[src/rtl/logic_gate_pkg.sv]
// Shared op encoding for the bitwise logic unit and its pipelined wrapper.
package logic_gate_pkg;
  localparam int OP_W = 3;

  localparam logic [OP_W-1:0] OP_NOR  = 3'd0;
  localparam logic [OP_W-1:0] OP_OR   = 3'd1;
  localparam logic [OP_W-1:0] OP_AND  = 3'd2;
  localparam logic [OP_W-1:0] OP_NAND = 3'd3;
  localparam logic [OP_W-1:0] OP_XOR  = 3'd4;
  localparam logic [OP_W-1:0] OP_XNOR = 3'd5;
  localparam logic [OP_W-1:0] OP_NOTA = 3'd6;
  localparam logic [OP_W-1:0] OP_ILL  = 3'd7;

  function automatic logic is_legal_op(input logic [OP_W-1:0] op);
    return op != OP_ILL;
  endfunction
endpackage

[src/rtl/logic_gate_core.sv]
// Combinational bitwise two-input logic unit; also used standalone.
module logic_gate_core
  import logic_gate_pkg::*;
#(
  parameter int WIDTH = 8
) (
  input  logic [WIDTH-1:0] a_i,
  input  logic [WIDTH-1:0] b_i,
  input  logic [OP_W-1:0]  op_i,
  output logic [WIDTH-1:0] y_o,
  output logic             op_err_o
);
  always_comb begin
    y_o      = '0;
    op_err_o = !is_legal_op(op_i);
    case (op_i)
      OP_NOR:  y_o = ~(a_i | b_i);
      OP_OR:   y_o = a_i | b_i;
      OP_AND:  y_o = a_i & b_i;
      OP_NAND: y_o = ~(a_i & b_i);
      OP_XOR:  y_o = a_i ^ b_i;
      OP_XNOR: y_o = ~(a_i ^ b_i);
      OP_NOTA: y_o = ~a_i;
      default: y_o = '0;
    endcase
  end
endmodule

[src/rtl/logic_gate_pipe.sv]
// Two-stage valid/ready pipeline around logic_gate_core: S1 holds operands,
// S2 holds the registered result, flags and drives the output handshake.
module logic_gate_pipe
  import logic_gate_pkg::*;
#(
  parameter int WIDTH = 8,
  parameter int CNT_W = 16
) (
  input  logic             clk,
  input  logic             rst_n,
  input  logic             in_valid,
  output logic             in_ready,
  input  logic [WIDTH-1:0] a,
  input  logic [WIDTH-1:0] b,
  input  logic [OP_W-1:0]  op,
  output logic             out_valid,
  input  logic             out_ready,
  output logic [WIDTH-1:0] y,
  output logic             y_zero,
  output logic             op_err,
  output logic [CNT_W-1:0] xfer_cnt
);
  localparam logic [CNT_W-1:0] CNT_MAX = {CNT_W{1'b1}};

  logic             s1_vld_q, s2_vld_q;
  logic [WIDTH-1:0] a_q, b_q, y_q;
  logic [OP_W-1:0]  op_q;
  logic             zero_q, err_q;
  logic [CNT_W-1:0] cnt_q, cnt_d;
  logic [WIDTH-1:0] core_y;
  logic             core_err;
  logic             s1_adv, s2_adv;

  // A stage may load when it is empty or its content moves on this edge.
  assign s2_adv   = !s2_vld_q || out_ready;
  assign s1_adv   = !s1_vld_q || s2_adv;
  assign in_ready = s1_adv;

  logic_gate_core #(.WIDTH(WIDTH)) u_core (
    .a_i      (a_q),
    .b_i      (b_q),
    .op_i     (op_q),
    .y_o      (core_y),
    .op_err_o (core_err)
  );

  always_ff @(posedge clk or negedge rst_n) begin
    if (!rst_n) begin
      s1_vld_q <= 1'b0;
      a_q      <= '0;
      b_q      <= '0;
      op_q     <= '0;
    end else if (s1_adv) begin
      s1_vld_q <= in_valid;
      if (in_valid) begin
        a_q  <= a;
        b_q  <= b;
        op_q <= op;
      end
    end
  end

  always_ff @(posedge clk or negedge rst_n) begin
    if (!rst_n) begin
      s2_vld_q <= 1'b0;
      y_q      <= '0;
      zero_q   <= 1'b1;
      err_q    <= 1'b0;
    end else if (s2_adv) begin
      s2_vld_q <= s1_vld_q;
      if (s1_vld_q) begin
        y_q    <= core_y;
        zero_q <= (core_y == '0);
        err_q  <= core_err;
      end
    end
  end

  always_comb begin
    cnt_d = cnt_q;
    if (s2_vld_q && out_ready && cnt_q != CNT_MAX) cnt_d = cnt_q + 1'b1;
  end

  always_ff @(posedge clk or negedge rst_n) begin
    if (!rst_n) cnt_q <= '0;
    else        cnt_q <= cnt_d;
  end

  assign out_valid = s2_vld_q;
  assign y         = y_q;
  assign y_zero    = zero_q;
  assign op_err    = err_q;
  assign xfer_cnt  = cnt_q;
endmodule

[config.mk]
export PLATFORM = asap7
export DESIGN_NAME = logic_gate_pipe
export DESIGN_NICKNAME = d
export VERILOG_FILES = /design/src/rtl/logic_gate_pkg.sv /design/src/rtl/logic_gate_core.sv /design/src/rtl/logic_gate_pipe.sv
export SDC_FILE = /design/constraint.sdc
export NUM_CORES = 1
export LEC_CHECK = 0
export ABC_AREA = 1
export BUFFER_PORTS_ARGS = -buffer_cell BUFx2_ASAP7_75t_R
export CAP_MARGIN = 25
export CORE_MARGIN = 2.5
export CORE_UTILIZATION = 35
export CORNER = WC
export CTS_CLUSTER_SIZE = 12
export DETAILED_ROUTE_END_ITERATION = 8
export GPL_TIMING_DRIVEN = 0
export PLACE_DENSITY = 0.54
export SETUP_SLACK_MARGIN = 5.0
export SKIP_LAST_GASP = 1
export SLEW_MARGIN = 0
export SYNTH_ARGS = -nofsm -noshare
export SYNTH_HDL_FRONTEND = slang
export SYNTH_SLANG_ARGS = --single-unit
[constraint.sdc]
# times in ps, capacitances in fF
create_clock -name clk -period 1269 [get_ports clk]
set_clock_uncertainty 20 [all_clocks]
set_input_delay 126.9 -clock clk [delete_from_list [all_inputs] [get_ports clk]]
set_output_delay 126.9 -clock clk [all_outputs]
set_load 10 [all_outputs]
==> metrics, run 1 <==
outcome completed; Yosys warning count 1; Post CTS Setup Buffer Count 0; row cnt 43; M2 Use GR 9.60%; Post-CTS Hold Buffers 0; M3 Usage GRT under 10%; final critical-path required period a little under 500 ps; Highest Clock Rate 2010 MHz; Cell Pwr Density roughly 2200 nW/um^2; WS Path Type reg -> out; gr busiest metal M2; register area share after synthesis 36.4%; RR Startpoint xfer_cnt[0]$_DFFE_PN0P_; crit share post-route slightly below 40%; worst flop-to-flop path endpoint xfer_cnt[14]$_DFFE_PN0P_; CTS Buf Count 5; width of the die between 15 and 20 um; IO Port Bufs 50; Synth Register Bits 47; Max Cap Viol 0; post-DR wirelength/cell between 1.5 and 2 um; Mapped Area between 40 and 50 um^2; Lkg Pwr between 500 and 600 nW; Critical Path Source Type register; Min-Delay Path Class in -> async; starting density of the core between 30% and 40%; R2R depth 8; Worst R2R Setup Slack 788 ps; Worst VDD drop 0.713 mV; clk buf depth 2; HPWL Detailed roughly 780 um; H-tree depth 2; RSZ-0062 raised after global routing false; GR Util All Layers 4.14%; area taken by multi-input logic gates ~28 um^2; Worst-Skew Late Latency roughly 85 ps; top-area cell type share of the netlist area 36.4%; Overflow after GRT 0; Final ANT Viol Nets 0; Finished Cell Area between 50 and 60 um^2; Die ar. about 280 um^2; drt total wl ~930 um; height of the die ~17 um; PostCTS Resize Cnt 0; via count 3122; proportion of layout cells with a drive suffix above 1 between 30% and 40%; # IOs between 50 and 60; clk root buf BUFx4; Slew Viols, Final 0; TritonCTS clock tree done; Syn-to-layout area delta 19.3%; Final Setup Violations 0; Area contributors post-synth DFFASRHQNx1, NOR2x1, NAND2x1; max_slew headroom between 60% and 70%; Hold WS roughly 15 ps; Critical Path RT 1122 ps; ANT cells 0; largest net degree at the start of global routing 20; Placed Area roughly 58 um^2; largest area contributor in the netlist DFFASRHQNx1; DRT iter0 DRCs 75; Setup crit end kind output pin; drt pass-1 iters 4; Post-Route Setup TNS 0 ps; Least-Margin Pin Slew around 110 ps; syn_area_per_cell approximately 0.14 um^2; Nets approximately 490; Via density 5.66; RD Place Congestion 0.522; Final Hold Fails 0; Fillers 745; Cells after Synth between 300 and 400; vias in the first global route ~2900; TritonCTS sink count 47; Clock transition at path regs 41 ps; crit path DAT about 350 ps; total core area ~140 um^2; M4 Resource Use GR 1.90%; first-pass GRT wire length about 1.5 mm; FF+latch area ~18 um^2; worst-path maximum fanout 7; residual DRC count 0; Distinct cells, synth 32
worst max-delay path, cell delays in order (launching register included):
cell and delay [ps]:
DFFASRHQNx1 108, NOR2x1 47, NAND2x2 39, BUFx2 68
kinds of logic after synthesis:
logic type             after synthesis  share of synthesized area (%)
flip-flops                          47                           36.4
XOR/XNOR                            13                           4.26
AND/OR/NAND/NOR                    166                           35.2
buffers and inverters               57                           7.14
AO/OA/AOI/OAI                       75                           16.9
other                                1                         0.0893
placed cells by master, fill, tap and decap left out, types with 10 or more instances in the layout:
cell type,count
NOR2x1,57
BUFx2,57
NAND2x1,54
DFFASRHQNx1,47
TIEHIx1,47
INVx1,34
AOI21x1,21
OAI21x1,17
OA21x2,17
AO21x1,15
AND3x1,14
NAND2x2,11
XOR2x2,10
worst max-delay path by stage:
| stage | to | start | slack (ps) | cells past startpoint |
|---|---|---|---|---|
| final | in_ready | out_valid$_DFFE_PN0P_ | 772 | 3 |
| after global placement | xfer_cnt[13]$_DFFE_PN0P_ | xfer_cnt[0]$_DFFE_PN0P_ | 790 | 8 |
| after global routing | in_ready | out_valid$_DFFE_PN0P_ | 755 | 3 |
| after floorplan | xfer_cnt[2]$_DFFE_PN0P_ | xfer_cnt[14]$_DFFE_PN0P_ | 795 | 7 |
| after CTS | in_ready | out_valid$_DFFE_PN0P_ | 768 | 3 |
| after detailed placement | xfer_cnt[14]$_DFFE_PN0P_ | xfer_cnt[0]$_DFFE_PN0P_ | 789 | 8 |
final cells by class:
cell class / instances / share of cell area, %
Timing Repair Buffer: 53 / 7.19
Multi-Input combinational cell: 254 / 47.3
Tie cell: 47 / 3.52
Tap cell: 86 / 4.29
Inverter: 46 / 3.99
Clock inverter: 2 / 0.250
Sequential cell: 47 / 30.5
Clock buffer: 6 / 0.998
Buffer: 11 / 2.00
flip-flops by register name (all words and copies together) (netlist names):
signal and count:
xfer_cnt 16, out_valid 1, op_q 3, y_zero 1, s1_vld_q 1, b_q 8
op_err 1, a_q 8, y 8
cells in the mapped netlist:
master        n
BUFx2         6
INVx8         1
OAI22x1       1
NOR3x1        4
AND3x1       14
TIEHIx1       1
NAND3x2       4
AOI211x1      3
XOR2x2       10
INVx2         8
INVx3         2
NAND2x2      11
BUFx3         1
AND2x2        7
AOI21x1      21
NOR2x2        8
AO21x1       15
NOR2x1       57
OR2x2         2
DFFASRHQNx1  47
XNOR2x2       3
NAND3x1       4
INVx4         1
NAND2x1      54
AOI22x1       1
OAI21x1      17
NOR3x2        1
BUFx6f        1
OA21x2       17
BUFx4f        2
BUFx12f       1
INVx1        34
where the power goes:
group	leakage [nW]	switching, mW	internal, mW
registers	116	0.00722	0.0373
clock network	11.3	0.0114	0.00673
logic	429	0.0440	0.0231
total	556	0.0626	0.0671
per-stage QoR:
step                      utilization, %  worst slack [ps]  instances  power (mW)
after global placement              41.8               790        541       0.113
after CTS                           42.7               768        552       0.132
after floorplan                        -               795        405       0.102
final                               42.7               772        552       0.130
after global routing                42.7               755        552       0.136
after detailed placement            42.2               789        544       0.114
per-layer routing:
layer / share of wire, % / wire length, um / vias up
M7: 0 / 0 / -
M6: 0 / 0 / 0
M5: 4.7 / 44 / 0
M4: 8.4 / 78 / 28
M3: 43 / 403 / 95
M2: 43 / 402 / 1713
M1: - / - / 1286
Note: power is estimated with default switching activity, not from simulation.
==> run 2, diff against run 1 <==
--- a/config.mk
+++ b/config.mk
@@ -14,7 +14,7 @@
 export CTS_CLUSTER_SIZE = 12
 export DETAILED_ROUTE_END_ITERATION = 8
 export GPL_TIMING_DRIVEN = 0
-export PLACE_DENSITY = 0.54
+export PLACE_DENSITY = 0.56
 export SETUP_SLACK_MARGIN = 5.0
 export SKIP_LAST_GASP = 1
 export SLEW_MARGIN = 0
==> constraint.sdc (replaced) <==
# times in ps, capacitances in fF
create_clock -name clk -period 446 [get_ports clk]
set_clock_uncertainty 20 [all_clocks]
set_input_delay 44.6 -clock clk [delete_from_list [all_inputs] [get_ports clk]]
set_output_delay 44.6 -clock clk [all_outputs]
set_load 10 [all_outputs]
==> run 2 against run 1 <==
Total power grew to 3.0 times the previous value. Die area is the same. Register-to-register slack got worse by 780 ps. Setup slack got worse by 760 ps. Non-clock buffer count increased by 62. Wire length increased by 9.1%. Global-route usage increased by 0.26 points. Sequential cell count unchanged. Critical endpoint is now xfer_cnt[0]$_DFFE_PN0P_.
==> metrics, run 2 (synthesized netlist as in run 1, its figures left out) <==
RD Place Congestion just over 0.5; Post-Route Setup TNS 0 ps; vias in the first global route 3219; Critical Path Most Common Cell NAND3x2; CP max stage cell DFFASRHQNx1; Worst-Skew Late Latency 84 ps; post-DR wirelength/cell approximately 1.6 um; Pwr Total roughly 400 uW; IO Port Bufs 50; Lkg Pwr around 640 nW; Cell Pwr Density between 6000 and 7000 nW/um^2; Slew Viols, Final 0; WP buf/inv 1; worst-path maximum fanout 5; Final Setup Violations 0; Die ar. about 280 um^2; Overflow after GRT 0; commonest non-fill, non-tap cells in the layout BUFx2, NOR2x1, NAND2x1; # IOs 51; crit path DAT between 400 and 500 ps; Comb pwr share between 50% and 60%; largest net degree at the start of global routing 21; via count 3447; Placed Area roughly 58 um^2; crit share post-route 97.6%; drt pass-1 iters 2; max reg flops 16; max_slew headroom about two thirds; clk buf depth 2; net switching power approximately 180 uW; clk root buf BUFx4; Nets 550; total core area between 100 and 150 um^2; Clock Power Share between 10% and 20%; Min-Delay Path Class in -> async; HPWL Detailed about 800 um; DRT iter0 DRCs 34; Hold WS approximately 11 ps; Switching Fraction ~46%; Via density 5.61; Highest Clock Rate 2300 MHz; Clock transition at path regs 39 ps; critical path's largest stage delay ~110 ps; Setup crit end kind register; Max Cap Viol 0; residual DRC count 0; TritonCTS sink count between 40 and 50; row cnt between 40 and 50; commonest non-fill, non-tap cell in the layout BUFx2; first-pass GRT wire length about 1.6 mm; Finished Cell Area 63.8 um^2; CTS Buf Count 5; Final Hold Fails 0; RSZ-0062 raised after global routing true; share of power burned in registers 31.6%; Worst VDD drop roughly 2.8 mV; Core Util, Final a little under half; Critical Path RT 486 ps; width of the die 16.8 um; proportion of layout cells with a drive suffix above 1 a little over 40%; outcome completed; drt total wl 1.01 mm; height of the die 16.8 um; Least-Margin Pin Slew between 100 and 150 ps; launch point of the worst path xfer_cnt[1]$_DFFE_PN0P_; H-tree depth 2; WS Path Type reg -> reg; starting density of the core a little over a third; GR Util All Layers about 4.4%; Critical Path Source Type register; worst-path cell chain NOR2x2, NAND3x2, NOR3x2, NAND3x2, OAI21x1, BUFx3, XOR2x2; TritonCTS clock tree done; final critical-path required period 435 ps; delay-heaviest family, CP simple AND/OR/NAND/NOR gates; RR Startpoint xfer_cnt[1]$_DFFE_PN0P_; Final ANT Viol Nets 0; Fillers approximately 770; Syn-to-layout area delta 30.3%; internal power about 210 uW; ANT cells 0
-- run 2: power groups by stage --
stage	clock [mW]	combinational [mW]	sequential (mW)
after global placement	0	0.192	0.130
after floorplan	0	0.164	0.127
after detailed placement	0	0.195	0.130
after CTS	0.0593	0.209	0.125
final	0.0572	0.215	0.126
after global routing	0.0625	0.225	0.127
-- run 2: cell type report --
class | instances | area, um^2 | share of cell area [%]
Multi-Input combinational cell | 254 | 28.1 | 44.0
Sequential cell | 47 | 17.8 | 27.9
Timing Repair Buffer | 115 | 8.84 | 13.8
Tap cell | 86 | 2.51 | 3.93
Inverter | 46 | 2.41 | 3.77
Tie cell | 47 | 2.06 | 3.22
Buffer | 11 | 1.24 | 1.94
Clock buffer | 8 | 0.860 | 1.35
-- run 2: worst paths after layout --
path / endpoint / cells past startpoint / slack [ps]
hold / removal: op_q[2]$_DFFE_PN0P_ / 4 / 11
setup reg to reg: xfer_cnt[0]$_DFFE_PN0P_ / 7 / 11
hold reg to reg: y[7]$_DFFE_PN0P_ / 1 / 65
min in group clk: op_q[0]$_DFFE_PN0P_ / 4 / 13
setup / recovery: xfer_cnt[0]$_DFFE_PN0P_ / 7 / 11
max in group asynchronous: xfer_cnt[10]$_DFFE_PN0P_ / 4 / 340
-- run 2: metal layers --
layer / GRT usage [%] / wire length, um / part of all wire, %
M7: 0 / 0 / 0
M5: 1.54 / 46 / 4.5
M4: 1.40 / 55 / 5.4
M6: 0 / 0 / 0
M2: 9.28 / 413 / 41
M3: 9.08 / 497 / 49
-- run 2: tightest hold or removal path: cells and delay by family --
kind | cells | cell delay [ps]
buffers and inverters | 4 | 112
-- run 2: repair_timing --
item                       in CTS  in global routing
hold endpoints to repair       33                  1
hold buffers                   39                  1
gates resized for setup         6                  9
setup buffers                  10                 12
pin swaps                       8                  7
gates cloned                    0                  1
setup endpoints to repair      17                 25
-- run 2: stage by stage --
stage                     setup WS, ps  std cells
after floorplan                  -5.93        405
after global placement           -34.8        541
after detailed placement         -39.6        543
after CTS                         4.82        600
after global routing            -0.445        614
final                             10.9        614
==> run 3, diff against run 2 <==
--- a/config.mk
+++ b/config.mk
@@ -8,13 +8,14 @@
 export ABC_AREA = 1
 export BUFFER_PORTS_ARGS = -buffer_cell BUFx2_ASAP7_75t_R
 export CAP_MARGIN = 25
+export CORE_ASPECT_RATIO = 1.5
 export CORE_MARGIN = 2.5
-export CORE_UTILIZATION = 35
+export CORE_UTILIZATION = 40
 export CORNER = WC
 export CTS_CLUSTER_SIZE = 12
 export DETAILED_ROUTE_END_ITERATION = 8
 export GPL_TIMING_DRIVEN = 0
-export PLACE_DENSITY = 0.56
+export PLACE_DENSITY = 0.62
 export SETUP_SLACK_MARGIN = 5.0
 export SKIP_LAST_GASP = 1
 export SLEW_MARGIN = 0
==> run 3 against run 2 <==
Register-to-register slack better by 2 ps. Largest power group unchanged. Critical endpoint unchanged. Clock-buffer cell count is 3 lower. Sequential cell count stayed put. Critical path type unchanged. Largest cell class unchanged.
==> metrics, run 3 (synthesized netlist as in run 1, its figures left out) <==
gr busiest metal M3; Final ANT Viol Nets 0; placed insts ~560; Max Cap Viol 0; Critical Path Source Type register; Die ar. between 200 and 300 um^2; width of the die 14.0 um; TritonCTS clock tree done; Lkg Pwr 633 nW; Worst R2R Setup Slack approximately 13 ps; Via density about 5.5; WS Path Type reg -> reg; height of the die 18.6 um; RD Place Congestion 0.549; M4 Resource Use GR 2.41%; Setup crit end kind register; Syn-to-layout area delta 30.0%; Critical Path RT around 490 ps; total core area around 120 um^2; Cell Pwr Density around 6000 nW/um^2; crit share post-route between 90% and 100%; Nets approximately 550; max reg flops 16; commonest non-fill, non-tap cell in the layout BUFx2; RSZ-0062 raised after global routing true; Switching Fraction a little under half; vias in the first global route approximately 3500; row cnt 49; starting density of the core 41.3%; post-DR wirelength/cell around 1.6 um; IO Port Bufs 50; M2 Use GR under 10%; Final Setup Violations 0; clk buf depth 2; outcome completed; Overflow after GRT 0; internal power 200 uW; Worst-Skew Late Latency about 85 ps; first-pass GRT wire length between 1.5 and 2 mm; proportion of layout cells with a drive suffix above 1 41.1%; RR Startpoint xfer_cnt[3]$_DFFE_PN0P_; Min-Delay Path Class in -> async; Comb pwr share a little over half; drt pass-1 iters 2; worst-path maximum fanout 5; via count 3395; ANT cells 0; crit path DAT ~480 ps; CTS Buf Count 5; max_slew headroom between 60% and 70%; commonest non-fill, non-tap cells in the layout BUFx2, NOR2x1, NAND2x1; DRT iter0 DRCs 39; Final Hold Fails 0; largest net degree at the start of global routing 21; Slew Viols, Final 0; Clock transition at path regs around 43 ps; drt total wl just over 1 mm; final critical-path required period 433 ps; Clock Power Share a little over an eighth; worst flop-to-flop path endpoint xfer_cnt[0]$_DFFE_PN0P_; M3 Usage GRT between 10% and 20%; # IOs 51; Hold WS approximately 3.9 ps; TritonCTS sink count 47; Highest Clock Rate roughly 2300 MHz; Pwr Total between 300 and 400 uW; R2R depth 7; H-tree depth 2; residual DRC count 0; Final Non-Filler Cells 621; GR Util All Layers 4.93%; share of power burned in registers roughly 32%; Least-Margin Pin Slew around 100 ps; net switching power around 180 uW; clk root buf BUFx4; HPWL Detailed slightly above 800 um; Worst VDD drop about 2.1 mV
run 3: cell types whose count changed in the layout (fill, tap and decap cells not counted), sizes merged:
cell / before / now
INV: 46 / 48
BUF: 134 / 127
run 3: area by class of cell:
type | instances | area [um^2]
buffer | 11 | 1.24
clock buffer | 5 | 0.510
clock inverter | 2 | 0.160
fill | 674 | 54.9
inverter | 46 | 2.41
multi-input combinational | 254 | 28.1
sequential | 47 | 17.8
tap | 98 | 2.86
tie | 47 | 2.06
timing repair buffer | 111 | 8.51
run 3: worst max path at each step:
stage / to / start / slack [ps]
2_1_floorplan: xfer_cnt[2]$_DFFE_PN0P_ / xfer_cnt[2]$_DFFE_PN0P_ / -6
3_3_place_gp: xfer_cnt[13]$_DFFE_PN0P_ / xfer_cnt[0]$_DFFE_PN0P_ / -37
3_5_place_dp: xfer_cnt[14]$_DFFE_PN0P_ / xfer_cnt[0]$_DFFE_PN0P_ / -45
4_1_cts: xfer_cnt[14]$_DFFE_PN0P_ / xfer_cnt[0]$_DFFE_PN0P_ / 5
5_1_grt: xfer_cnt[13]$_DFFE_PN0P_ / xfer_cnt[0]$_DFFE_PN0P_ / 0.6
6_report: xfer_cnt[0]$_DFFE_PN0P_ / xfer_cnt[3]$_DFFE_PN0P_ / 13
run 3: power groups by stage:
| stage | logic (mW) | registers [mW] | clock network, mW |
|---|---|---|---|
| 6_report | 0.210 | 0.125 | 0.0503 |
| 3_3_place_gp | 0.192 | 0.129 | 0 |
| 2_1_floorplan | 0.164 | 0.127 | 0 |
| 5_1_grt | 0.221 | 0.127 | 0.0541 |
| 4_1_cts | 0.211 | 0.125 | 0.0514 |
| 3_5_place_dp | 0.194 | 0.130 | 0 |
run 3: metrics by stage:
| stage | setup slack [ps] | TNS, ps | instance area (um^2) | utilization, % |
|---|---|---|---|---|
| after floorplan | -5.93 | -16.9 | 51.0 | - |
| after global placement | -37.5 | -439 | 57.5 | 48.5 |
| after detailed placement | -44.9 | -541 | 58.0 | 48.9 |
| after CTS | 4.78 | 0 | 62.9 | 53.0 |
| after global routing | 0.570 | 0 | 63.7 | 53.7 |
| final | 12.9 | 0 | 63.7 | 53.7 |
run 3: metal layers:
metal	wire [um]	vias to the layer above
M7	0	-
M4	89	27
M3	571	114
M5	34	0
M6	0	0
M2	316	1854
M1	-	1400
run 3: repair_timing:
item	4_1_cts	5_1_grt
hold endpoints to repair	32	1
hold buffers	39	1
gates cloned	1	0
setup buffers	11	7
pin swaps	5	9
gates resized for setup	8	8
setup endpoints to repair	17	19
run 3: worst max-delay path, stage by stage, from the launching register on:
cell and delay, ps:
DFFASRHQNx1 121, INVx8 19, NAND3x2 40, NOR3x2 34
NAND3x2 37, OAI21x1 42, BUFx2 46, XOR2x2 48
